<file path="src/rtl/pulse_seq_pkg.sv">
// rtl/pulse_seq_pkg.sv - shared types, defaults and channel-order helpers for the pulse sequencer
package pulse_seq_pkg;

   localparam int CH_NUM_DEF = 6;
   localparam int CNT_W_DEF  = 16;
   localparam int REP_W_DEF  = 8;
   localparam int IDX_W      = 3;

   typedef enum logic [1:0] {
      IDLE  = 2'd0,
      PULSE = 2'd1,
      GAP   = 2'd2
   } state_t;

   function automatic logic [IDX_W-1:0] first_ch(input logic dir);
      return dir ? IDX_W'(CH_NUM_DEF - 1) : IDX_W'(0);
   endfunction

   function automatic logic [IDX_W-1:0] last_ch(input logic dir);
      return dir ? IDX_W'(0) : IDX_W'(CH_NUM_DEF - 1);
   endfunction

   // Wraps at either end so a sweep boundary looks like any other step.
   function automatic logic [IDX_W-1:0] next_ch(input logic [IDX_W-1:0] ch, input logic dir);
      if (dir)
         return (ch == IDX_W'(0)) ? IDX_W'(CH_NUM_DEF - 1) : ch - IDX_W'(1);
      else
         return (ch == IDX_W'(CH_NUM_DEF - 1)) ? IDX_W'(0) : ch + IDX_W'(1);
   endfunction

endpackage

</file>
<file path="src/rtl/pulse_seq_timer.sv">
// rtl/pulse_seq_timer.sv - loadable down counter with registered last-cycle flag
module pulse_seq_timer
   import pulse_seq_pkg::*;
#(
   parameter int CNT_W = CNT_W_DEF
) (
   input  logic             clk,
   input  logic             rst_n,
   input  logic             load,
   input  logic [CNT_W-1:0] load_val,
   output logic             expired
);

   logic [CNT_W-1:0] count;
   logic [CNT_W-1:0] count_nxt;

   always_comb begin
      count_nxt = count;
      if (load)
         count_nxt = load_val;
      else if (count != '0)
         count_nxt = count - CNT_W'(1);
   end

   // expired is high during the final cycle of the loaded interval.
   always_ff @(posedge clk or negedge rst_n) begin
      if (!rst_n) begin
         count   <= '0;
         expired <= 1'b0;
      end else begin
         count   <= count_nxt;
         expired <= (count_nxt == CNT_W'(1));
      end
   end

endmodule

</file>
<file path="src/rtl/pulse_seq_ctrl.sv">
// rtl/pulse_seq_ctrl.sv - start/stop scheduler for one-hot sequential channel pulses
module pulse_seq_ctrl
   import pulse_seq_pkg::*;
#(
   parameter int CH_NUM = CH_NUM_DEF,
   parameter int CNT_W  = CNT_W_DEF,
   parameter int REP_W  = REP_W_DEF
) (
   input  logic              clk,
   input  logic              rst_n,
   input  logic              start,
   input  logic              stop,
   input  logic              dir,
   input  logic              mode_cont,
   input  logic [CNT_W-1:0]  dwell,
   input  logic [CNT_W-1:0]  gap,
   input  logic [REP_W-1:0]  repeat_n,
   output logic [CH_NUM-1:0] pulse_out,
   output logic              busy,
   output logic              done,
   output logic [IDX_W-1:0]  step_idx
);

   state_t state;
   state_t state_nxt;

   logic             dir_q;
   logic             cont_q;
   logic [CNT_W-1:0] dwell_q;
   logic [CNT_W-1:0] gap_q;
   logic [REP_W-1:0] sweeps_q;
   logic [IDX_W-1:0] ch_q;
   logic             fin_q;

   logic             tmr_load;
   logic [CNT_W-1:0] tmr_val;
   logic             tmr_exp;

   logic [CNT_W-1:0] dwell_in_eff;
   logic [REP_W-1:0] rep_in_eff;
   logic             launch;
   logic             last_step;
   logic             step_end;

   logic [CH_NUM-1:0] pulse_nxt;
   logic              busy_nxt;
   logic              done_nxt;
   logic [IDX_W-1:0]  step_nxt;

   assign dwell_in_eff = (dwell == '0) ? CNT_W'(1) : dwell;
   assign rep_in_eff   = (repeat_n == '0) ? REP_W'(1) : repeat_n;
   assign launch       = (state == IDLE) && start && !stop;
   assign last_step    = !cont_q && (sweeps_q == REP_W'(1)) && (ch_q == last_ch(dir_q));
   assign step_end     = (state == PULSE) && tmr_exp && !stop;

   pulse_seq_timer #(
      .CNT_W (CNT_W)
   ) u_timer (
      .clk      (clk),
      .rst_n    (rst_n),
      .load     (tmr_load),
      .load_val (tmr_val),
      .expired  (tmr_exp)
   );

   always_ff @(posedge clk or negedge rst_n) begin
      if (!rst_n)
         state <= IDLE;
      else
         state <= state_nxt;
   end

   // The timer reloads on every PULSE/GAP entry, including PULSE->PULSE.
   always_comb begin
      state_nxt = state;
      tmr_load  = 1'b0;
      tmr_val   = dwell_q;
      case (state)
         IDLE: begin
            if (launch) begin
               state_nxt = PULSE;
               tmr_load  = 1'b1;
               tmr_val   = dwell_in_eff;
            end
         end
         PULSE: begin
            if (stop) begin
               state_nxt = IDLE;
            end else if (tmr_exp) begin
               if (last_step) begin
                  state_nxt = IDLE;
               end else if (gap_q != '0) begin
                  state_nxt = GAP;
                  tmr_load  = 1'b1;
                  tmr_val   = gap_q;
               end else begin
                  state_nxt = PULSE;
                  tmr_load  = 1'b1;
               end
            end
         end
         GAP: begin
            if (stop) begin
               state_nxt = IDLE;
            end else if (tmr_exp) begin
               state_nxt = PULSE;
               tmr_load  = 1'b1;
            end
         end
         default: state_nxt = IDLE;
      endcase
   end

   always_ff @(posedge clk or negedge rst_n) begin
      if (!rst_n) begin
         dir_q    <= 1'b0;
         cont_q   <= 1'b0;
         dwell_q  <= CNT_W'(1);
         gap_q    <= '0;
         sweeps_q <= REP_W'(1);
         ch_q     <= '0;
         fin_q    <= 1'b0;
      end else begin
         fin_q <= step_end && last_step;
         if (launch) begin
            dir_q    <= dir;
            cont_q   <= mode_cont;
            dwell_q  <= dwell_in_eff;
            gap_q    <= gap;
            sweeps_q <= rep_in_eff;
            ch_q     <= first_ch(dir);
         end else if (step_end && !last_step) begin
            ch_q <= next_ch(ch_q, dir_q);
            if (!cont_q && (ch_q == last_ch(dir_q)))
               sweeps_q <= sweeps_q - REP_W'(1);
         end
      end
   end

   always_comb begin
      pulse_nxt = '0;
      busy_nxt  = (state != IDLE);
      done_nxt  = fin_q;
      step_nxt  = step_idx;
      if (state == PULSE) begin
         pulse_nxt[ch_q] = 1'b1;
         step_nxt        = ch_q;
      end
   end

   always_ff @(posedge clk or negedge rst_n) begin
      if (!rst_n) begin
         pulse_out <= '0;
         busy      <= 1'b0;
         done      <= 1'b0;
         step_idx  <= '0;
      end else begin
         pulse_out <= pulse_nxt;
         busy      <= busy_nxt;
         done      <= done_nxt;
         step_idx  <= step_nxt;
      end
   end

endmodule

</file>
<file path="config.mk">
export PLATFORM = asap7
export DESIGN_NAME = pulse_seq_ctrl
export DESIGN_NICKNAME = d
export VERILOG_FILES = /design/src/rtl/pulse_seq_pkg.sv /design/src/rtl/pulse_seq_timer.sv /design/src/rtl/pulse_seq_ctrl.sv
export SDC_FILE = /design/constraint.sdc
export NUM_CORES = 1
export LEC_CHECK = 0
export CORE_MARGIN = 2
export CORE_UTILIZATION = 66
export CORNER = BC
export DETAILED_ROUTE_END_ITERATION = 8
export DONT_BUFFER_PORTS = 1
export PLACE_DENSITY = 0.89
export SYNTH_ARGS = -nofsm -noshare
export SYNTH_HDL_FRONTEND = slang
export SYNTH_SLANG_ARGS = --single-unit
</file>
<file path="constraint.sdc">
# times in ps, capacitances in fF
create_clock -name clk -period 630 [get_ports clk]
set_clock_uncertainty 10 [all_clocks]
set_input_delay 63 -clock clk [delete_from_list [all_inputs] [get_ports clk]]
set_output_delay 63 -clock clk [all_outputs]
set_load 10 [all_outputs]
</file>
# == Word-level counts from Yosys, hierarchy flattened ==
# Cells that the tools add are included.
# op_classes
order_cmp,2
reduce_logical,24
addsub,4
n_mux,38
eq_ne,9
# op_table
cell,n
$mux 16,8
$mux 8,4
$pmux 16 s2,1
$reduce_bool 16->1,2
$mux 3,7
$eq 16x1->1 const B,1
$logic_not 16->1,1
$sub 16x1->16 const B,1
$mux 2,7
$logic_and 1x1->1,10
$eq 8x1->1 const B,1
$logic_not 8->1,1
$sub 8x1->8 const B,1
$mux 1,7
$mux 6,1
$ne 3x2->1 const B,2
$pmux 2 s3,1
$reduce_bool 2->1,3
$lt 3x4->1 const B,1
$add 3x1->3 const B,1
$demux 1 s3,1
$eq 3x3->1,1
$eq 3x3->1 const B,1
$ge 3x1->1 const B,1
10 further kinds,12
# totals
input_bits,46
output_inout_bits,11
ff_bits,76
wordCells,91

# == Logic depth before layout (Yosys ltp) ==
# Gate-level depths: netlist of run 1.
# logic_depth
depth_word,9
mapped_depth,11
ltp_nobuf,9

# == Hierarchy ==
# A second synthesis of run 1 with hierarchy kept.
# hier_totals
hier_cells,509
area_unflattened_um2,72.156
# by_module_without_submodules
mod,area_each_um2,instances,seq_area_each_um2,cells_each
pulse_seq_ctrl,54.660,1,22.366,383
pulse_seq_timer,17.496,1,6.444,126

# == Worst setup path after synthesis of run 1 ==
# Ideal clock, no wire load.
# synth_timing
kind,register to register
startpoint,reg state[0]
endpoint,reg u_timer.expired
stages_incl_launch_ff,11
path_buffers,2
path_slack_ps,338.6
period_less_slack_ps,291.4
t_required_ps,605.1
arrival_ps,266.5
setup_time_ps,14.9
cell_sequence,DFFASRHQNx1 -> AND2x4 -> AND3x1 -> BUFx3 -> AO21x1 -> OA211x2 -> BUFx2 -> AO32x1 -> OA22x2 -> AND5x1 -> AND5x2
# synth_via
elab_chain_len,7
word_cells_on_any_way,11
classes_between,eq/ne: 3; mux: 5; reduce/logical: 3
# synth_lines
item,line_no,text
start: declaration,pulse_seq_ctrl.sv:24,state_t state;
start signal: assignment,pulse_seq_ctrl.sv:70,state <= state_nxt;
$logic_not 2->1,"pulse_seq_ctrl.sv:52, pulse_seq_ctrl.sv:78",
$logic_and 1x1->1 (2 in a row),pulse_seq_ctrl.sv:52,assign launch = (state == IDLE) && start && !stop;
$mux 1 or $mux 16 (tied branches),pulse_seq_ctrl.sv:80,if (launch) begin
$pmux 1 s3 or $pmux 16 s2 (tied branches),pulse_seq_ctrl.sv:78,case (state)
$mux 16 (*),pulse_seq_timer.sv:19,if (load)
$eq 16x1->1 (*),pulse_seq_timer.sv:32,expired <= (count_nxt == CNT_W'(1));
end signal: assignment,pulse_seq_timer.sv:32,
end: declaration,pulse_seq_timer.sv:11,output logic expired
# Mark *: on every way between the ends. The rest lies on a longest branch, timed or not.
# A chain may end at the register's enable or synchronous reset.

# == Worst setup path after layout of run 1 ==
# Same ends and word-level chain as after synthesis.

==> run_summary.xml, run 1 <==
<?xml version="1.0" encoding="UTF-8"?>
<metrics>
  <group name="run_status">
    <metric name="outcome" unit="">completed</metric>
  </group>
  <group name="synthesis">
    <metric name="seq_area_frac_synth" unit="%">43.34</metric>
    <metric name="synth_async_sr_flop_share" unit="%">100.0</metric>
    <metric name="dominant_cell_type_by_area_after_synthesis" unit="">DFFASRHQNx1</metric>
    <metric name="ys_top_cells_by_area" unit="">DFFASRHQNx1 43%, AO21x1 5.9%, AND2x2 4.1%</metric>
    <metric name="top_reg_cell_synth" unit="">DFFASRHQNx1</metric>
    <metric name="postSynthRegisterBits" unit="">76</metric>
    <metric name="yosys_warnings" unit="">1</metric>
    <metric name="syn_area" unit="µm²">66.47</metric>
    <metric name="synthDominantCellAreaShare" unit="%">43.34</metric>
    <metric name="syn_inst" unit="">469</metric>
    <metric name="yosys.cell_types.count" unit="">44</metric>
    <metric name="synth.avg_cell_area" unit="µm²">0.1417</metric>
  </group>
  <group name="power_and_ir_drop">
    <metric name="power.density" unit="mW/mm²">12650</metric>
    <metric name="power_leakage" unit="nW">34.43</metric>
    <metric name="vdd.ir_drop.worst" unit="mV">3.431</metric>
  </group>
  <group name="routing">
    <metric name="final_antenna_net_count" unit="">0</metric>
    <metric name="avgRoutedWirePerCell" unit="µm">2.189</metric>
    <metric name="drt_pass1_iterations" unit="">4</metric>
    <metric name="drt-initial-drc-count" unit="">180</metric>
    <metric name="detailed_route_wire_length" unit="µm">1353</metric>
    <metric name="drc_violations_left" unit="">0</metric>
    <metric name="drt-vias-per-instance" unit="">7.741</metric>
    <metric name="via_count" unit="">4784</metric>
  </group>
  <group name="layout">
    <metric name="num_antenna_cells" unit="">0</metric>
    <metric name="post_layout_nonfiller_instances" unit="">618</metric>
    <metric name="fillerInstances" unit="">470</metric>
    <metric name="areaGrowthSynthToFinish" unit="%">8.533</metric>
    <metric name="utilization" unit="%">74.70</metric>
    <metric name="multi_input_area" unit="µm²">33.13</metric>
    <metric name="final_nets" unit="">587</metric>
    <metric name="most-common-layout-cells" unit="">76 x DFFASRHQNx1, 76 x TIEHIx1, 50 x INVx1</metric>
    <metric name="seq_area" unit="µm²">28.81</metric>
    <metric name="post_route_cells_drive_above_1_share" unit="%">22.71</metric>
    <metric name="design_area" unit="µm²">72.14</metric>
  </group>
  <group name="global_routing">
    <metric name="grt_overflow_total" unit="">0</metric>
    <metric name="global_route_wire_length_before_repair" unit="µm">2104</metric>
    <metric name="global_route.usage.total" unit="%">8.187</metric>
    <metric name="grt_max_degree" unit="">77</metric>
    <metric name="number_of_global_route_vias_before_repair" unit="">4177</metric>
  </group>
  <group name="setup_path">
    <metric name="timing.critical_path.from_type" unit="">flop</metric>
    <metric name="timing.critical_path.to_type" unit="">flop</metric>
    <metric name="worstPathMaxFanout" unit="">27</metric>
    <metric name="crit_type" unit="">flop to flop</metric>
    <metric name="reg2reg_setup_slack" unit="ps">245</metric>
    <metric name="timing.reg2reg.worst_path_depth" unit="">10</metric>
    <metric name="arrival" unit="ps">409</metric>
    <metric name="cp.required" unit="ps">654</metric>
  </group>
  <group name="placement">
    <metric name="place_hpwl" unit="µm">1032</metric>
    <metric name="placed_cells_incl_taps" unit="">594</metric>
    <metric name="buffer_ports.inserted" unit="">0</metric>
    <metric name="placement.cell_area" unit="µm²">70.00</metric>
    <metric name="place.gp.congestion" unit="">0.5860</metric>
  </group>
  <group name="sta">
    <metric name="finalHoldViolCount" unit="">0</metric>
    <metric name="fin_hold_ws" unit="ps">2.588</metric>
    <metric name="setup_tns" unit="ps">0</metric>
    <metric name="achievable-frequency" unit="GHz">2.600</metric>
    <metric name="slew_violations" unit="">0</metric>
    <metric name="finalCriticalPeriod" unit="ps">384.7</metric>
    <metric name="rsz0062_at_grt" unit="">false</metric>
    <metric name="period_share" unit="%">61.06</metric>
    <metric name="slew_headroom" unit="%">19.88</metric>
    <metric name="setup_viol_count_final" unit="">0</metric>
    <metric name="worst_pin_slew" unit="ps">256.4</metric>
  </group>
  <group name="clock_tree">
    <metric name="number_of_clock_sinks" unit="">76</metric>
    <metric name="number_of_hold_repair_buffers_added_at_the_cts_stage" unit="">1</metric>
    <metric name="cts.path.max_buffers" unit="">2</metric>
    <metric name="worstSkewPairLatency" unit="ps">50</metric>
    <metric name="cts.clk_slew.worst_paths" unit="ps">33</metric>
    <metric name="number_of_cells_upsized_or_downsized_after_cts" unit="">0</metric>
    <metric name="cts_tree" unit="">done</metric>
    <metric name="cts.repair_timing.setup_buffer_count" unit="">0</metric>
    <metric name="cts_htree_levels" unit="">3</metric>
    <metric name="cts-buffers-inserted" unit="">9</metric>
    <metric name="cts.root.buffer_cell" unit="">BUFx2</metric>
  </group>
  <group name="die">
    <metric name="die-area" unit="µm²">197.0</metric>
    <metric name="vertical_die_dimension" unit="µm">14.04</metric>
    <metric name="core-area" unit="µm²">96.58</metric>
    <metric name="design.portCount" unit="">57</metric>
    <metric name="horizontal_die_dimension" unit="µm">14.04</metric>
    <metric name="initial_cell_density_of_the_core" unit="%">68.83</metric>
    <metric name="row_count" unit="">36</metric>
  </group>
  <group name="min_path">
    <metric name="hold_class" unit="">input port to flop</metric>
    <metric name="timing.hold.worst_path_depth" unit="">1</metric>
  </group>
  <group name="flow_run">
    <metric name="max_cap_viol_count" unit="">0</metric>
  </group>
</metrics>
## sequential cells by signal, indices dropped and copies added, names as in the netlist, 2 cells and up
name / count
gap_q: 16
pulse_out: 6
ch_q: 3
state: 2
dwell_q: 16
step_idx: 3
sweeps_q: 8
u_timer.count: 16
## path summary, 6_finish.rpt
kind                           from         endpoint
setup reg to reg           state[0]  u_timer.expired
max in group asynchronous     rst_n       dwell_q[0]
hold reg to reg            done_nxt             done
hold / removal              gap[13]        gap_q[13]
setup / recovery           state[0]  u_timer.expired
min in group asynchronous     rst_n         gap_q[3]
## area by class of cell
class | count | area share [%]
multi-input combinational | 314 | 45.92
sequential | 76 | 39.94
tie | 76 | 4.608
inverter | 54 | 3.416
tap | 72 | 2.910
clock buffer | 12 | 1.657
timing repair buffer | 10 | 1.051
clock inverter | 4 | 0.5053
## synth_stat cells (3+ instances only)
cell type,number
AND2x2,31
AND3x1,26
AND4x1,23
AND5x1,4
AO211x2,3
AO21x1,45
AO221x1,7
AO22x1,4
AO32x1,7
AOI211x1,3
AOI21x1,11
AOI22x1,4
BUFx2,17
BUFx3,3
DFFASRHQNx1,76
INVx1,50
NAND2x1,29
NOR2x1,24
OA211x2,12
OA21x2,19
OAI21x1,4
OR2x2,7
OR3x1,14
OR4x1,6
OR5x1,3
XNOR2x2,9
XOR2x2,4
## per-layer routing
layer	track usage [%]	wire length (µm)
M2	18.13	428
M3	15.39	633
M4	3.400	211
M5	3.295	76
M6	0.03119	0
M7	0.1763	3
## cell families after synthesis
logic type,Yosys count,synth area share [%]
other,1,0.06580
buffers and inverters,78,6.756
AO/OA/AOI/OAI,128,22.24
AND/OR/NAND/NOR,173,24.46
flip-flops,76,43.34
XOR/XNOR,13,3.137
## critical path: stages, from the launching register on
cell and delay [ps]:
DFFASRHQNx1 80, AND2x4 30, INVx4 7, OR3x1 60, BUFx3 47, OR2x2 29, AOI21x1 8, OA21x2 19
AO221x1 17, OA211x2 21, AND5x2 29
## power by group
group | switching [mW] | internal [mW]
sequential | 0.0911 | 0.295
clock | 0.0667 | 0.0471
combinational | 0.214 | 0.198
total | 0.372 | 0.541
## stage by stage
stage / power (mW) / worst slack [ps]
final: 0.9124 / 245.3
after global routing: 0.9391 / 235.7
after CTS: 0.9063 / 252.3
after detailed placement: 0.7928 / 257.9
after global placement: 0.7854 / 263.0
after floorplan: 0.7626 / 338.6
No activity file was read; power rests on OpenSTA's default activity.
==> run 2, diff against run 1 <==
- ABC_AREA: default -> 1
- CORE_UTILIZATION: 66 -> 58
- PLACE_DENSITY: 0.89 -> 0.83
- clock period: 630 -> 330 ps (I/O delays scaled with it)
==> run 2 against run 1 <==
Net effect: synthesized area up 15%; fmax up 25%; sequential share of layout area down 7.6 points; largest power group unchanged; hold slack better by 0.36 ps; first-iteration DRC count down 12%; critical path type unchanged.
==> run_summary.xml, run 2 <==
<?xml version="1.0" encoding="UTF-8"?>
<metrics>
  <group name="die">
    <metric name="die-area" unit="µm²">240.1</metric>
    <metric name="row_count" unit="">41</metric>
    <metric name="initial_cell_density_of_the_core" unit="%">60.76</metric>
    <metric name="horizontal_die_dimension" unit="µm">15.49</metric>
    <metric name="core-area" unit="µm²">126.1</metric>
    <metric name="vertical_die_dimension" unit="µm">15.49</metric>
    <metric name="design.portCount" unit="">57</metric>
  </group>
  <group name="sta">
    <metric name="rsz0062_at_grt" unit="">false</metric>
    <metric name="finalCriticalPeriod" unit="ps">308.5</metric>
    <metric name="slew_violations" unit="">0</metric>
    <metric name="finalHoldViolCount" unit="">0</metric>
    <metric name="worst_pin_slew" unit="ps">107.9</metric>
    <metric name="achievable-frequency" unit="GHz">3.241</metric>
    <metric name="fin_hold_ws" unit="ps">2.945</metric>
    <metric name="period_share" unit="%">93.49</metric>
    <metric name="setup_viol_count_final" unit="">0</metric>
    <metric name="slew_headroom" unit="%">66.28</metric>
    <metric name="timing.final.ws_setup" unit="ps">21.47</metric>
    <metric name="setup_tns" unit="ps">0</metric>
  </group>
  <group name="synthesis">
    <metric name="yosys_warnings" unit="">1</metric>
    <metric name="yosys.cell_count.top_type" unit="">INVx1</metric>
    <metric name="syn_area" unit="µm²">76.63</metric>
    <metric name="top_reg_cell_synth" unit="">DFFASRHQNx1</metric>
    <metric name="yosys.cell_types.count" unit="">36</metric>
    <metric name="syn_inst" unit="">591</metric>
    <metric name="synthDominantCellAreaShare" unit="%">37.60</metric>
    <metric name="ys_top_cells_by_count" unit="">89 x INVx1, 76 x DFFASRHQNx1, 72 x NOR2x1, 66 x NAND2x1</metric>
    <metric name="ys_top_cells_by_area" unit="">DFFASRHQNx1 38%, NOR2x1 8.2%, OAI21x1 7.9%</metric>
    <metric name="dominant_cell_type_by_area_after_synthesis" unit="">DFFASRHQNx1</metric>
    <metric name="synth.avg_cell_area" unit="µm²">0.1297</metric>
    <metric name="synth_async_sr_flop_share" unit="%">100.0</metric>
    <metric name="postSynthRegisterBits" unit="">76</metric>
    <metric name="seq_area_frac_synth" unit="%">37.60</metric>
  </group>
  <group name="setup_path">
    <metric name="r2r-start" unit="">ch_q[2]</metric>
    <metric name="crit_type" unit="">flop to flop</metric>
    <metric name="worstPathMaxFanout" unit="">16</metric>
    <metric name="reg2reg_to" unit="">u_timer.expired</metric>
    <metric name="cp.required" unit="ps">361</metric>
    <metric name="arrival" unit="ps">339</metric>
    <metric name="critical_path.endpoint" unit="">u_timer.expired</metric>
    <metric name="timing.critical_path.from_type" unit="">flop</metric>
    <metric name="critical_path.startpoint" unit="">ch_q[2]</metric>
    <metric name="timing.reg2reg.worst_path_depth" unit="">12</metric>
    <metric name="reg2reg_setup_slack" unit="ps">21</metric>
    <metric name="timing.critical_path.to_type" unit="">flop</metric>
  </group>
  <group name="routing">
    <metric name="final_antenna_net_count" unit="">0</metric>
    <metric name="detailroute.wirelength.m3" unit="µm">826</metric>
    <metric name="drt_pass1_iterations" unit="">4</metric>
    <metric name="drc_violations_left" unit="">0</metric>
    <metric name="drt-vias-per-instance" unit="">6.847</metric>
    <metric name="drt-initial-drc-count" unit="">158</metric>
    <metric name="routed_length_on_m4" unit="µm">185</metric>
    <metric name="detailed_route_wire_length" unit="µm">1655</metric>
    <metric name="via_count" unit="">5724</metric>
    <metric name="avgRoutedWirePerCell" unit="µm">1.980</metric>
    <metric name="m2_length" unit="µm">577</metric>
  </group>
  <group name="layout">
    <metric name="most-common-layout-cells" unit="">89 x INVx1, 87 x BUFx2, 76 x DFFASRHQNx1, 76 x TIEHIx1, 72 x NOR2x1</metric>
    <metric name="largestRegisters" unit="">dwell_q: 16 flops, gap_q: 16 flops, u_timer.count: 16 flops</metric>
    <metric name="post_route_cells_drive_above_1_share" unit="%">23.34</metric>
    <metric name="areaGrowthSynthToFinish" unit="%">16.25</metric>
    <metric name="final_nets" unit="">795</metric>
    <metric name="layout.cells.most_common" unit="">INVx1</metric>
    <metric name="num_antenna_cells" unit="">0</metric>
    <metric name="fillerInstances" unit="">545</metric>
  </group>
  <group name="clock_tree">
    <metric name="cts.root.buffer_cell" unit="">BUFx4</metric>
    <metric name="cts_htree_levels" unit="">3</metric>
    <metric name="cts-buffers-inserted" unit="">9</metric>
    <metric name="cts.clk_slew.worst_paths" unit="ps">17</metric>
    <metric name="cts_tree" unit="">done</metric>
    <metric name="number_of_clock_sinks" unit="">76</metric>
    <metric name="worstSkewPairLatency" unit="ps">47</metric>
    <metric name="cts.repair_timing.setup_buffer_count" unit="">0</metric>
    <metric name="cts.path.max_buffers" unit="">2</metric>
  </group>
  <group name="global_routing">
    <metric name="number_of_global_route_vias_before_repair" unit="">5097</metric>
    <metric name="grt_overflow_total" unit="">0</metric>
    <metric name="global_route_wire_length_before_repair" unit="µm">2628</metric>
    <metric name="grt_max_degree" unit="">70</metric>
    <metric name="global_route.usage.total" unit="%">8.299</metric>
  </group>
  <group name="min_path">
    <metric name="hold_class" unit="">input port to flop</metric>
    <metric name="timing.hold.worst_path_depth" unit="">3</metric>
  </group>
  <group name="placement">
    <metric name="dp_slack" unit="ps">29.15</metric>
    <metric name="buffer_ports.inserted" unit="">0</metric>
    <metric name="place_hpwl" unit="µm">1219</metric>
    <metric name="place.gp.congestion" unit="">0.5890</metric>
  </group>
  <group name="run_status">
    <metric name="outcome" unit="">completed</metric>
  </group>
  <group name="power_and_ir_drop">
    <metric name="vdd.ir_drop.worst" unit="mV">7.725</metric>
    <metric name="power.density" unit="mW/mm²">23900</metric>
    <metric name="power_leakage" unit="nW">43.14</metric>
  </group>
  <group name="flow_run">
    <metric name="max_cap_viol_count" unit="">0</metric>
  </group>
</metrics>
-- run 2: layer usage --
| metal | up-vias | track usage, % | part of all wire [%] |
|---|---|---|---|
| M1 | 2139 | - | - |
| M2 | 3059 | 18.54 | 35 |
| M3 | 461 | 17.17 | 50 |
| M4 | 65 | 2.218 | 11 |
| M5 | 0 | 2.441 | 4.0 |
| M6 | 0 | 0 | 0 |
| M7 | - | 0 | 0 |
-- run 2: worst min-delay path by stage --
stage                 from           to  slack [ps]
2_1_floorplan        rst_n   dwell_q[0]          -3
3_3_place_gp         rst_n  sweeps_q[3]          14
3_5_place_dp         rst_n    gap_q[11]          11
4_1_cts           dwell[6]   dwell_q[6]         0.2
5_1_grt        repeat_n[6]  sweeps_q[6]           1
6_report          dwell[9]   dwell_q[9]           3
-- run 2: power by group --
part / switching [mW] / internal, mW
combinational: 0.695 / 0.469
sequential: 0.170 / 0.547
clock: 0.114 / 0.134
-- run 2: cell type report --
class / count / area, µm² / area share [%]
clock buffer: 16 / 1.852 / 2.079
inverter: 96 / 4.374 / 4.910
multi-input combinational: 397 / 41.32 / 46.38
sequential: 76 / 28.81 / 32.34
tap: 82 / 2.391 / 2.684
tie: 76 / 3.324 / 3.732
timing repair buffer: 93 / 7.013 / 7.872
-- run 2: cells by family (layout without fill, tap and decap cells) --
family          count (synthesis)  after routing  share of synthesized area, %
simple gates                  228            228                         29.53
compound gates                161            161                         22.72
buf+inv                       117            205                         8.428
flops                          76             76                         37.60
xor+xnor                        8              8                         1.674
other cells                     1             76                       0.05708
-- run 2: per-stage QoR --
stage               std cells  area, µm²  power (mW)  utilization (%)
finish                    836      89.08       2.129            70.63
global route              836      89.08       2.197            70.63
CTS                       833      88.87       2.113            70.45
detailed placement        736      81.01       1.804            64.22
global placement          736      81.01       1.786            64.22
floorplan                 666      79.91       1.717                -
-- run 2: critical path, cell delays in order, from the launching register on --
cell         delay, ps
DFFASRHQNx1         68
INVx5               16
OAI21x1             14
INVx1               13
NOR2x2              13
AOI21x1             25
NOR3x2              45
NAND2x1             27
OAI21x1             14
NAND2x1             13
NOR2x1              11
NAND2x1             11
NOR3x1              11
-- run 2: what timing repair did --
item | in CTS | in global routing
hold buffers | 81 | 3
endpoints found under the hold margin | 119 | 3
endpoints found under the setup margin | 0 | 0
==> run 3, diff against run 2 <==
- HOLD_SLACK_MARGIN: default -> 12.0
==> run 3 against run 2 <==
Net effect: sequential power increased by 0.6%; register-to-register slack got worse by 5 ps; non-clock buffer count up 48; critical path type unchanged; largest cell class unchanged.
==> run_summary.xml, run 3 (synthesis gave the netlist of run 2 again) <==
<?xml version="1.0" encoding="UTF-8"?>
<metrics>
  <group name="setup_path">
    <metric name="cp_buf_inv_count" unit="">3</metric>
    <metric name="critical_path.endpoint" unit="">u_timer.expired</metric>
    <metric name="crit_type" unit="">flop to flop</metric>
    <metric name="timing.reg2reg.worst_path_depth" unit="">13</metric>
    <metric name="arrival" unit="ps">337</metric>
    <metric name="slowest_stage" unit="">DFFASRHQNx1</metric>
    <metric name="timing.critical_path.to_type" unit="">flop</metric>
    <metric name="reg2reg_to" unit="">u_timer.expired</metric>
    <metric name="cp.required" unit="ps">353</metric>
    <metric name="timing.critical_path.cells" unit="">AND2x4 -&gt; NAND2x2 -&gt; BUFx3 -&gt; NOR2x1 -&gt; BUFx2 -&gt; OAI21x1 -&gt; BUFx2 -&gt; NAND2x1 -&gt; OAI21x1 -&gt; NOR2x1 -&gt; AOI21x1 -&gt; NAND3x1 -&gt; NOR3x1</metric>
    <metric name="worstPathMaxFanout" unit="">19</metric>
    <metric name="critPathTopFamily" unit="">simple AND/OR/NAND/NOR gates</metric>
    <metric name="timing.critical_path.from_type" unit="">flop</metric>
    <metric name="worst_path_largest_cell_delay" unit="ps">64</metric>
    <metric name="r2r-start" unit="">state[0]</metric>
    <metric name="reg2reg_setup_slack" unit="ps">16</metric>
    <metric name="cp.depth" unit="">13</metric>
    <metric name="critical_path.startpoint" unit="">state[0]</metric>
  </group>
  <group name="layout">
    <metric name="largestRegisters" unit="">dwell_q: 16 flops, gap_q: 16 flops, u_timer.count: 16 flops</metric>
    <metric name="post_layout_nonfiller_instances" unit="">884</metric>
    <metric name="multi_input_area" unit="µm²">41.32</metric>
    <metric name="layout.cells.most_common" unit="">BUFx2</metric>
    <metric name="seq_area" unit="µm²">28.81</metric>
    <metric name="most-common-layout-cells" unit="">135 x BUFx2, 89 x INVx1, 76 x DFFASRHQNx1, 76 x TIEHIx1, 72 x NOR2x1</metric>
    <metric name="fillerInstances" unit="">493</metric>
    <metric name="areaGrowthSynthToFinish" unit="%">20.82</metric>
    <metric name="post_route_cells_drive_above_1_share" unit="%">27.93</metric>
    <metric name="num_antenna_cells" unit="">0</metric>
    <metric name="final_nets" unit="">843</metric>
  </group>
  <group name="routing">
    <metric name="final_antenna_net_count" unit="">0</metric>
    <metric name="drt-initial-drc-count" unit="">172</metric>
    <metric name="avgRoutedWirePerCell" unit="µm">2.061</metric>
    <metric name="via_count" unit="">6125</metric>
    <metric name="drt-vias-per-instance" unit="">6.929</metric>
    <metric name="drc_violations_left" unit="">0</metric>
    <metric name="detailed_route_wire_length" unit="µm">1822</metric>
    <metric name="drt_pass1_iterations" unit="">4</metric>
  </group>
  <group name="flow_run">
    <metric name="max_cap_viol_count" unit="">0</metric>
  </group>
  <group name="die">
    <metric name="horizontal_die_dimension" unit="µm">15.49</metric>
    <metric name="design.portCount" unit="">57</metric>
    <metric name="die-area" unit="µm²">240.1</metric>
    <metric name="row_count" unit="">41</metric>
    <metric name="vertical_die_dimension" unit="µm">15.49</metric>
    <metric name="initial_cell_density_of_the_core" unit="%">60.76</metric>
    <metric name="core-area" unit="µm²">126.1</metric>
  </group>
  <group name="sta">
    <metric name="slew_violations" unit="">0</metric>
    <metric name="finalCriticalPeriod" unit="ps">313.7</metric>
    <metric name="rsz0062_at_grt" unit="">false</metric>
    <metric name="finalHoldViolCount" unit="">0</metric>
    <metric name="slew_headroom" unit="%">17.77</metric>
    <metric name="worst_pin_slew" unit="ps">263.1</metric>
    <metric name="setup_viol_count_final" unit="">0</metric>
    <metric name="achievable-frequency" unit="GHz">3.188</metric>
    <metric name="setup_tns" unit="ps">0</metric>
    <metric name="period_share" unit="%">95.06</metric>
  </group>
  <group name="clock_tree">
    <metric name="cts-buffers-inserted" unit="">9</metric>
    <metric name="number_of_clock_sinks" unit="">76</metric>
    <metric name="cts.root.buffer_cell" unit="">BUFx4</metric>
    <metric name="cts.clk_slew.worst_paths" unit="ps">18</metric>
    <metric name="cts.repair_timing.setup_buffer_count" unit="">0</metric>
    <metric name="cts_tree" unit="">done</metric>
    <metric name="cts.path.max_buffers" unit="">2</metric>
    <metric name="worstSkewPairLatency" unit="ps">48</metric>
    <metric name="cts_htree_levels" unit="">3</metric>
  </group>
  <group name="run_status">
    <metric name="outcome" unit="">completed</metric>
  </group>
  <group name="placement">
    <metric name="placed_cells_incl_taps" unit="">736</metric>
    <metric name="place.gp.congestion" unit="">0.5890</metric>
    <metric name="buffer_ports.inserted" unit="">0</metric>
    <metric name="place_hpwl" unit="µm">1219</metric>
  </group>
  <group name="min_path">
    <metric name="hold_class" unit="">input port to flop</metric>
  </group>
  <group name="global_routing">
    <metric name="number_of_global_route_vias_before_repair" unit="">5552</metric>
    <metric name="global_route.usage.total" unit="%">9.090</metric>
    <metric name="grt_max_degree" unit="">75</metric>
    <metric name="grt_overflow_total" unit="">0</metric>
    <metric name="global_route_wire_length_before_repair" unit="µm">2861</metric>
  </group>
  <group name="power_and_ir_drop">
    <metric name="power_leakage" unit="nW">45.50</metric>
    <metric name="power.density" unit="mW/mm²">23580</metric>
    <metric name="vdd.ir_drop.worst" unit="mV">7.521</metric>
  </group>
</metrics>
-- run 3: cell type report --
cell class | count | share of cell area (%)
well taps | 82 | 2.583
flip-flops and latches | 76 | 31.12
clock buffers | 16 | 2.000
inverters | 96 | 4.724
multi-input cells | 397 | 44.63
tie cells | 76 | 3.591
repair buffers | 141 | 11.35
-- run 3: report_power, final --
part           switching [mW]  internal (mW)
logic                   0.713          0.497
clock network           0.117          0.135
registers               0.173          0.548
total                    1.00           1.18
-- run 3: how the worst min path moves through the flow --
stage / startpoint / to / slack [ps] / cells past startpoint
2_1_floorplan: rst_n / dwell_q[0] / -3 / 0
3_3_place_gp: rst_n / sweeps_q[3] / 14 / 0
3_5_place_dp: rst_n / gap_q[11] / 11 / 0
4_1_cts: stop / dwell_q[10] / 12 / 3
5_1_grt: repeat_n[4] / sweeps_q[4] / 13 / 4
6_report: stop / dwell_q[10] / 14 / 3
-- run 3: repair_timing --
item,CTS,global route
endpoints found under the hold margin,124,0
hold buffers,132,0
endpoints found under the setup margin,0,0
-- run 3: metal layers --
metal	wire length, µm	track usage, %
M2	574	19.16
M3	942	19.50
M4	229	2.542
M5	74	2.909
M6	0	0
M7	0	0
-- run 3: worst reg2reg max path, stage by stage, from the launching register on --
cell,delay (ps)
DFFASRHQNx1,64
AND2x4,35
NAND2x2,41
BUFx3,34
NOR2x1,14
BUFx2,16
OAI21x1,6
BUFx2,15
NAND2x1,8
OAI21x1,11
NOR2x1,10
AOI21x1,17
NAND3x1,11
NOR3x1,11
-- run 3: stage by stage --
step | instance area (µm²) | utilization [%] | worst slack (ps) | power (mW) | hold WS (ps)
final | 92.58 | 73.40 | 16.30 | 2.183 | 14.12
after global routing | 92.58 | 73.40 | 9.219 | 2.244 | 12.51
after CTS | 92.58 | 73.40 | 24.35 | 2.152 | 12.49
after detailed placement | 81.01 | 64.22 | 29.15 | 1.804 | 11.45
after global placement | 81.01 | 64.22 | 34.65 | 1.786 | 13.95
after floorplan | 79.91 | - | 72.71 | 1.717 | -2.792
